--- src/rtl/stack_pkg.sv ---
// Shared definitions for the 4-slot stack: slot count, occupancy state and the
// count -> thermometer enable mapping that the occupancy decoder inverts.
package stack_pkg;

  localparam int DEPTH = 4;

  typedef enum logic [1:0] {
    EMPTY   = 2'd0,
    PARTIAL = 2'd1,
    FULL    = 2'd2
  } stack_state_e;

  // Thermometer code: one enable bit per occupied slot, filled from bit 0 up.
  // Counts above DEPTH cannot occur; they saturate to all-ones.
  function automatic logic [3:0] count_to_enable(input logic [2:0] count);
    logic [3:0] en;
    case (count)
      3'd0:    en = 4'b0000;
      3'd1:    en = 4'b0001;
      3'd2:    en = 4'b0011;
      3'd3:    en = 4'b0111;
      default: en = 4'b1111;
    endcase
    return en;
  endfunction

  function automatic stack_state_e count_to_state(input logic [2:0] count);
    stack_state_e st;
    if (count == 3'd0)
      st = EMPTY;
    else if (count >= 3'(DEPTH))
      st = FULL;
    else
      st = PARTIAL;
    return st;
  endfunction

endpackage

--- src/rtl/stack_thermo_enc.sv ---
// Combinational count -> thermometer enable encoder for the stack occupancy vector.
// Ports:
//   count   in  3  entry count, 0..4
//   enable  out 4  thermometer-coded slot occupancy
module stack_thermo_enc
  import stack_pkg::*;
(
  input  logic [2:0] count,
  output logic [3:0] enable
);

  assign enable = count_to_enable(count);

endmodule

--- src/rtl/stack_slot_ctrl.sv ---
// Write-side controller for the 4-slot stack. Accepts push/pop requests, holds
// the slot data and drives registered count, thermometer enable and top-of-stack.
// Ports:
//   clk        in   1      rising-edge clock
//   rst        in   1      synchronous active-high reset
//   push       in   1      push request
//   pop        in   1      pop request
//   data_in    in   WIDTH  value written on an accepted push / replace
//   data_out   out  WIDTH  registered top-of-stack value (0 when empty)
//   enable     out  4      registered thermometer occupancy vector
//   count      out  3      registered entry count, 0..4
//   full       out  1      count == 4
//   empty      out  1      count == 0
//   overflow   out  1      one-cycle pulse: push refused while full
//   underflow  out  1      one-cycle pulse: pop refused while empty
// The slot count is fixed by stack_pkg::DEPTH; enable/count widths follow from it.
module stack_slot_ctrl
  import stack_pkg::*;
#(
  parameter int WIDTH = 8
) (
  input  logic             clk,
  input  logic             rst,
  input  logic             push,
  input  logic             pop,
  input  logic [WIDTH-1:0] data_in,
  output logic [WIDTH-1:0] data_out,
  output logic [3:0]       enable,
  output logic [2:0]       count,
  output logic             full,
  output logic             empty,
  output logic             overflow,
  output logic             underflow
);

  logic [WIDTH-1:0] slots [DEPTH];

  stack_state_e     state;
  logic [2:0]       count_nx;
  logic [3:0]       enable_nx;
  logic [WIDTH-1:0] data_out_nx;
  logic             overflow_nx;
  logic             underflow_nx;
  logic             wr_en;
  logic [1:0]       wr_idx;

  assign state = count_to_state(count);
  assign full  = (state == FULL);
  assign empty = (state == EMPTY);

  // Next-state decision: every output below is registered on the same edge.
  always_comb begin
    count_nx     = count;
    data_out_nx  = data_out;
    overflow_nx  = 1'b0;
    underflow_nx = 1'b0;
    wr_en        = 1'b0;
    wr_idx       = 2'd0;

    if (push && !pop) begin
      if (state == FULL) begin
        overflow_nx = 1'b1;
      end else begin
        wr_en       = 1'b1;
        wr_idx      = count[1:0];
        count_nx    = count + 3'd1;
        data_out_nx = data_in;
      end
    end else if (pop && !push) begin
      if (state == EMPTY) begin
        underflow_nx = 1'b1;
      end else begin
        count_nx = count - 3'd1;
        // New top is the slot below the one being popped; nothing left reads as 0.
        if (count >= 3'd2)
          data_out_nx = slots[2'(count - 3'd2)];
        else
          data_out_nx = '0;
      end
    end else if (push && pop) begin
      // Simultaneous push/pop replaces the top; on an empty stack it is a plain push.
      wr_en       = 1'b1;
      data_out_nx = data_in;
      if (state == EMPTY) begin
        wr_idx   = 2'd0;
        count_nx = 3'd1;
      end else begin
        wr_idx   = 2'(count - 3'd1);
      end
    end
  end

  stack_thermo_enc u_enc (
    .count  (count_nx),
    .enable (enable_nx)
  );

  // Register stage: count, enable, top-of-stack, pulses and slot storage.
  always_ff @(posedge clk) begin
    if (rst) begin
      count     <= 3'd0;
      enable    <= 4'b0000;
      data_out  <= '0;
      overflow  <= 1'b0;
      underflow <= 1'b0;
      for (int i = 0; i < DEPTH; i++)
        slots[i] <= '0;
    end else begin
      count     <= count_nx;
      enable    <= enable_nx;
      data_out  <= data_out_nx;
      overflow  <= overflow_nx;
      underflow <= underflow_nx;
      if (wr_en)
        slots[wr_idx] <= data_in;
    end
  end

endmodule
--- config.mk ---
export PLATFORM = asap7
export DESIGN_NAME = stack_slot_ctrl
export DESIGN_NICKNAME = d
export VERILOG_FILES = /design/src/rtl/stack_pkg.sv /design/src/rtl/stack_thermo_enc.sv /design/src/rtl/stack_slot_ctrl.sv
export SDC_FILE = /design/constraint.sdc
export NUM_CORES = 1
export LEC_CHECK = 0
export ABC_AREA = 1
export BUFFER_PORTS_ARGS = -buffer_cell BUFx2_ASAP7_75t_R
export CORE_MARGIN = 1
export CORE_UTILIZATION = 35
export CORNER = BC
export CTS_CLUSTER_DIAMETER = 15
export CTS_CLUSTER_SIZE = 8
export DETAILED_ROUTE_END_ITERATION = 12
export HOLD_SLACK_MARGIN = 5.0
export MAX_ROUTING_LAYER = M5
export PLACE_DENSITY = 0.56
export SETUP_SLACK_MARGIN = 5.0
export SLEW_MARGIN = 25
export SYNTH_ARGS = -nofsm -noshare
export SYNTH_HDL_FRONTEND = slang
export SYNTH_HIERARCHICAL = 1
export SYNTH_MINIMUM_KEEP_SIZE = 0
export SYNTH_SLANG_ARGS = --single-unit
--- constraint.sdc ---
# times in ps, capacitances in fF
create_clock -name clk -period 230 [get_ports clk]
set_input_delay 23 -clock clk [delete_from_list [all_inputs] [get_ports clk]]
set_output_delay 23 -clock clk [all_outputs]
set_load 1 [all_outputs]
## Word-level counts from Yosys, hierarchy flattened

Memory sizes are Yosys's and may differ from the RTL's.
Cells that the tools add are included.

| storage, ports and cells | value |
|---|---|
| logic and storage cells | 66 |
| input port bits | 12 |
| flip-flop bits (word level) | 17 |
| memory bits (writable) | 32 |
| memories kept | 1 |
| output and inout bits | 19 |

Memories:

| name | depth | bits a word | rd ports | clocked after Yosys merged registers in | wr ports | RTL line | text |
|---|---|---|---|---|---|---|---|
| slots | 4 | 8 | 1 | 0 | 4 | stack_slot_ctrl.sv:36 | `logic [WIDTH-1:0] slots [DEPTH];` |

| operators by class | value |
|---|---|
| $lt $le $gt $ge | 2 |
| equal/unequal tests | 6 |
| multiplexer cells | 34 |
| bitwise logic cells | 2 |
| $add $sub $neg | 3 |
| reduce and logical (&&, ||, !) cells | 13 |

Operators by type and width:

| cell | number |
|---|---|
| 2-to-1 mux 8 bit | 7 |
| 2-to-1 mux 3 bit | 6 |
| 2-to-1 mux 2 bit | 8 |
| one-hot mux 4 bit (4 select lines) | 1 |
| 2-to-1 mux 1 bit | 12 |
| OR reduction 8 bit | 1 |
| equality test 3 x 2 -> 1 bit, second input constant | 2 |
| logical NOT 3 bit | 2 |
| adder 3 x 1 -> 3 bit, second input constant | 1 |
| equality test 3 x 1 -> 1 bit, second input constant | 1 |
| >= comparator 3 x 2 -> 1 bit, second input constant | 1 |
| >= comparator 3 bit, second input constant | 1 |
| logical AND 1 bit | 3 |
| != test 3 bit, second input constant | 1 |
| AND reduction 3 bit | 1 |
| nonzero test 3 bit | 1 |
| OR reduction 3 bit | 1 |
| subtractor 3 x 1 -> 3 bit, second input constant | 1 |
| equality test 2 bit, second input constant | 1 |
| logical NOT 1 bit | 2 |
| logical NOT 2 bit | 1 |
| != test 2 bit, second input constant | 1 |
| NOT 1 bit | 2 |
| OR reduction 2 bit | 1 |
| subtractor 2 bit, second input constant | 1 |

## Depth between registers and ports, before layout

| depth | value |
|---|---|
| depth after elaboration | 11 |
| mapped depth | 10 |
| gate-level depth less buffers | 9 |

## Hierarchy

Netlist, hierarchy kept.

By module, submodules not included:

| module | cells each | area each (um2) | sequential area each (um2) | times used |
|---|---|---|---|---|
| stack_slot_ctrl | 328 | 42.340 | 14.288 | 1 |
| stack_thermo_enc | 7 | 0.554 | 0.000 | 1 |

## Worst setup path before layout

Ideal clock, no wire load.

| timing path | value |
|---|---|
| kind | reg-to-reg |
| start point | register count[0] |
| end point | register enable[0] |
| clock period less this slack | 201.3 ps |
| cell stages (with the launch flop) | 11 |
| path buffers | 2 |
| slack | 28.7 ps |
| data required time | 215.0 ps |
| arrival time | 186.2 ps |
| setup time | 15.0 ps |
| path through | DFFHQNx1 BUFx4f BUFx4f INVx2 NAND2x1 AO21x1 AO21x1 NAND2x1 NOR2x2 NAND2x1 AND2x2 |

| on the way | value |
|---|---|
| longest elaborated chain between the ends | 10 |
| elaborated cells on any way between the ends | 19 |
| classes of those cells | 2 x add/sub; 1 x order compare; 4 x eq/ne; 9 x mux; 3 x reduce/logical |

RTL lines:

| what | RTL line | text |
|---|---|---|
| start, declared | stack_slot_ctrl.sv:29 | `output logic [2:0] count,` |
| start signal, assigned | stack_slot_ctrl.sv:109 | `count <= count_nx;` |
| >= comparator 3 bit | stack_pkg.sv:31 | `else if (count >= 3'(DEPTH))` |
| 2-to-1 mux 2 bit | stack_pkg.sv:31 |  |
| 2-to-1 mux 2 bit | stack_pkg.sv:29 | `if (count == 3'd0)` |
| logical NOT 2 bit | stack_slot_ctrl.sv:70, stack_slot_ctrl.sv:84 |  |
| 2-to-1 mux 3 bit | stack_slot_ctrl.sv:84 | `if (state == EMPTY) begin` |
| 2-to-1 mux 3 bit | stack_slot_ctrl.sv:80 | `end else if (push && pop) begin` |
| 2-to-1 mux 3 bit | stack_slot_ctrl.sv:69 | `end else if (pop && !push) begin` |
| 2-to-1 mux 3 bit (*) | stack_slot_ctrl.sv:60 | `if (push && !pop) begin` |
| via count_nx[1] | stack_slot_ctrl.sv:39 | `logic [2:0] count_nx;` |
| equality test 3 x 2 -> 1 bit (tied with other cells) | stack_pkg.sv:17 | `case (count)` |
| one-hot mux 4 bit (4 select lines) (*) | stack_pkg.sv:17 |  |
| via enable_nx[0] | stack_slot_ctrl.sv:40 | `logic [3:0] enable_nx;` |
| end signal, assigned | stack_slot_ctrl.sv:110 | `enable <= enable_nx;` |
| end, declared | stack_slot_ctrl.sv:28 | `output logic [3:0] enable,` |

Mark *: on every way through the listed nets, which the timed path passes. The rest lies on a longest branch.
A chain may end at the register's enable or synchronous reset.

==> impl_metrics.env <==
export IMPL_place_gp_congestion=0.591
export IMPL_arrival_ps=247
export IMPL_cts_buffers=5
export IMPL_yosysTopAreaCellShare=0.333
export IMPL_max_slew_worst_pin_slew_ps=87.4
export IMPL_r2r_start="count[2]"
export IMPL_finalMaxSlewViolations=0
export IMPL_wl_m4_um=53
export IMPL_path_cells="NOR2x2 -> NOR2x2 -> NAND2x1 -> NOR2x2 -> OAI21x1 -> OAI21x1"
export IMPL_gr_total_overflow=0
export IMPL_final_nets=390
export IMPL_min_period_ps=215
export IMPL_rrSetupSlack_ps=15
export IMPL_synth_distinct_cells=24
export IMPL_crit_path_start_kind="flip-flop"
export IMPL_synth_seq_cells=49
export IMPL_end_kind="flip-flop"
export IMPL_ys_warn_count=33
export IMPL_fmax_ghz=4.66
export IMPL_clock_latency_ps=45
export IMPL_synth_avg_cell_area_um2=0.128
export IMPL_period_share=0.934
export IMPL_n_antenna_cell=0
export IMPL_cp_required_ps=262
export IMPL_clock_sinks=49
export IMPL_slowest_delay_ps=66
export IMPL_maxCapViolCount=0
export IMPL_dp_cells=442
export IMPL_yosysSeqAreaShare=0.333
export IMPL_initial_core_util=0.361
export IMPL_final_area_um2=48.9
export IMPL_core_um2=119
export IMPL_tns_ps=0
export IMPL_hold_class="input pin to flip-flop"
export IMPL_drive_above_1_share=0.264
export IMPL_fp_dieArea_um2=171
export IMPL_relSlewSlack=0.727
export IMPL_cp_depth=6
export IMPL_area_growth_pct=14.0
export IMPL_first_iter_violations=24
export IMPL_dpl_hpwl_um=629
export IMPL_grt_pass1_wl_um=1330
export IMPL_cp_slowest_cell="DFFHQNx1"
export IMPL_routed_wl_um=826
export IMPL_hold_viol_final=0
export IMPL_yosysTopAreaCell="DFFHQNx1"
export IMPL_pwr_density_cell_nw_per_um2=16900
export IMPL_track_usage=0.0816
export IMPL_drt_m2_wl_um=364
export IMPL_drt_pass1_iter_count=2
export IMPL_r2r_cells=6
export IMPL_vias=2844
export IMPL_grt_pass1_vias=2560
export IMPL_placed_cell_area_um2=46.9
export IMPL_grt_max_degree=18
export IMPL_m3_length_um=389
export IMPL_mappedNetlistArea_um2=42.9
export IMPL_ys_top_cells_by_area="DFFHQNx1 (33%), OAI21x1 (13%), NAND3x1 (9.3%)"
export IMPL_crit_family="simple AND/OR/NAND/NOR gates"
export IMPL_cts_tree="built"
export IMPL_avgRoutedWirePerCell_um=1.80
export IMPL_final_antenna_net_count=0
export IMPL_irDropWorstVdd_uv=9070
export IMPL_ctsHtreeMaxLevel=2
export IMPL_clk_pin_slew_ps=23
export IMPL_clock_skew_ps=3.13
export IMPL_cp_common_cell="NOR2x2"
export IMPL_status="finished clean"
export IMPL_clock_path_buffers=2
export IMPL_setup_viol=0
export IMPL_stdcell_count=459
export IMPL_die_w_um=13.1
export IMPL_whs_ps=10.4
export IMPL_worstSetupPathType="flip-flop to flip-flop"
export IMPL_rsz0062_at_grt="no"
export IMPL_viasPerCell=6.20
export IMPL_drcViolationCount=0
export IMPL_syn_nets=347
export IMPL_root_buffer="BUFx4"
export IMPL_rows=40
export IMPL_cp_buffers_inverters=0
export IMPL_post_cts_setup_buffers=0
export IMPL_die_y_um=13.1
export IMPL_p_leak_uw=0.0292
export IMPL_regToRegEndpoint="slots[2][1]"
export IMPL_crit_start="count[2]"
export IMPL_cp_max_fo=10
export IMPL_pin_count=31
export IMPL_place_port_buffers=30
export IMPL_syn_inst=335
export IMPL_fill_cells=575
export IMPL_critical_path_endpoint="slots[2][1]"
[how the worst min path moves through the flow]
stage	from	endpoint	slack, ps	cells after the start
floorplan	data_in[7]	data_out[7]	28	2
global placement	slots[1][2]	slots[1][2]	34	1
detailed placement	slots[1][3]	slots[1][3]	35	1
CTS	data_in[7]	data_out[7]	10	4
global route	data_in[7]	data_out[7]	11	4
finish	data_in[7]	data_out[7]	10	4
[area by class of cell]
class                           instances  area (um2)  share of cell area
Inverter                               45        2.13              0.0435
Tap cell                               80        2.33              0.0477
Clock buffer                            7        1.18              0.0242
Sequential cell                        49        14.3               0.293
Clock inverter                          1       0.117             0.00239
Multi-Input combinational cell        222        24.4               0.499
Timing Repair Buffer                   55        4.42              0.0903
[synth_stat cells]
cell,number
DFFHQNx1,49
OAI21x1,47
INVx1,40
NAND2x1,32
AOI21x1,31
AO21x1,30
NAND3x1,25
NOR2x1,16
AND2x2,14
AND3x1,11
NOR2x2,10
BUFx2,8
BUFx4f,5
NAND2x2,4
BUFx6f,3
INVx2,2
AND2x4,1
BUFx12f,1
BUFx3,1
BUFx5,1
INVx3,1
INVx4,1
INVx5,1
OA21x2,1
[sequential cells by signal, indices dropped and copies added, names as in the netlist]
| name | flops |
|---|---|
| data_out | 8 |
| count | 3 |
| overflow | 1 |
| underflow | 1 |
| enable | 4 |
| slots | 32 |
[stage by stage]
stage | total power [uW] | setup WS (ps) | util
floorplan | 538 | 28.7 | -
global placement | 573 | 8.64 | 0.394
detailed placement | 574 | 11.2 | 0.394
CTS | 830 | 11.2 | 0.411
global route | 850 | 6.48 | 0.411
finish | 826 | 15.2 | 0.411
[routing by layer]
| metal | vias up | part of all wire | track usage |
|---|---|---|---|
| M7 | - | 0 | - |
| M5 | 0 | 0.024 | 0.0155 |
| M4 | 20 | 0.064 | 0.0157 |
| M3 | 104 | 0.47 | 0.123 |
| M1 | 1171 | - | - |
| M2 | 1549 | 0.44 | 0.151 |
| M6 | 0 | 0 | - |
[worst min-delay path, delay by kind of cell]
family	cells	cell delay (ps)
compound gates	2	17
buf+inv	2	28
[layout by cell type (no fill, tap or decap), types with 2 or more instances in the layout]
cell       n
AND2x2    14
AND3x1    11
AO21x1    30
AOI21x1   31
BUFx2     39
BUFx3     13
BUFx4      5
BUFx6f     3
DFFHQNx1  47
DFFHQNx2   2
INVx1     40
INVx2      2
NAND2x1   32
NAND2x2    4
NAND3x1   25
NOR2x1    16
NOR2x2    10
OAI21x1   47
[power by group]
part | internal [uW] | total (uW) | switching (uW)
Sequential | 351 | 367 | 16.1
Combinational | 72.8 | 196 | 123
Clock | 144 | 263 | 119
[kinds of logic (layout without fill, tap and decap cells)]
kind of cell | Yosys count | count (layout) | share of synthesized area
flops | 49 | 49 | 0.333
buf+inv | 64 | 108 | 0.0979
compound gates | 109 | 109 | 0.276
simple gates | 113 | 113 | 0.293
[timing repair]
item                                    in CTS  in global routing
hold buffers                                 9                  0
endpoints found under the hold margin       18                  0
endpoints found under the setup margin       0                  8
gates resized for setup                      0                  2
Note: power is estimated with default switching activity, not from simulation.
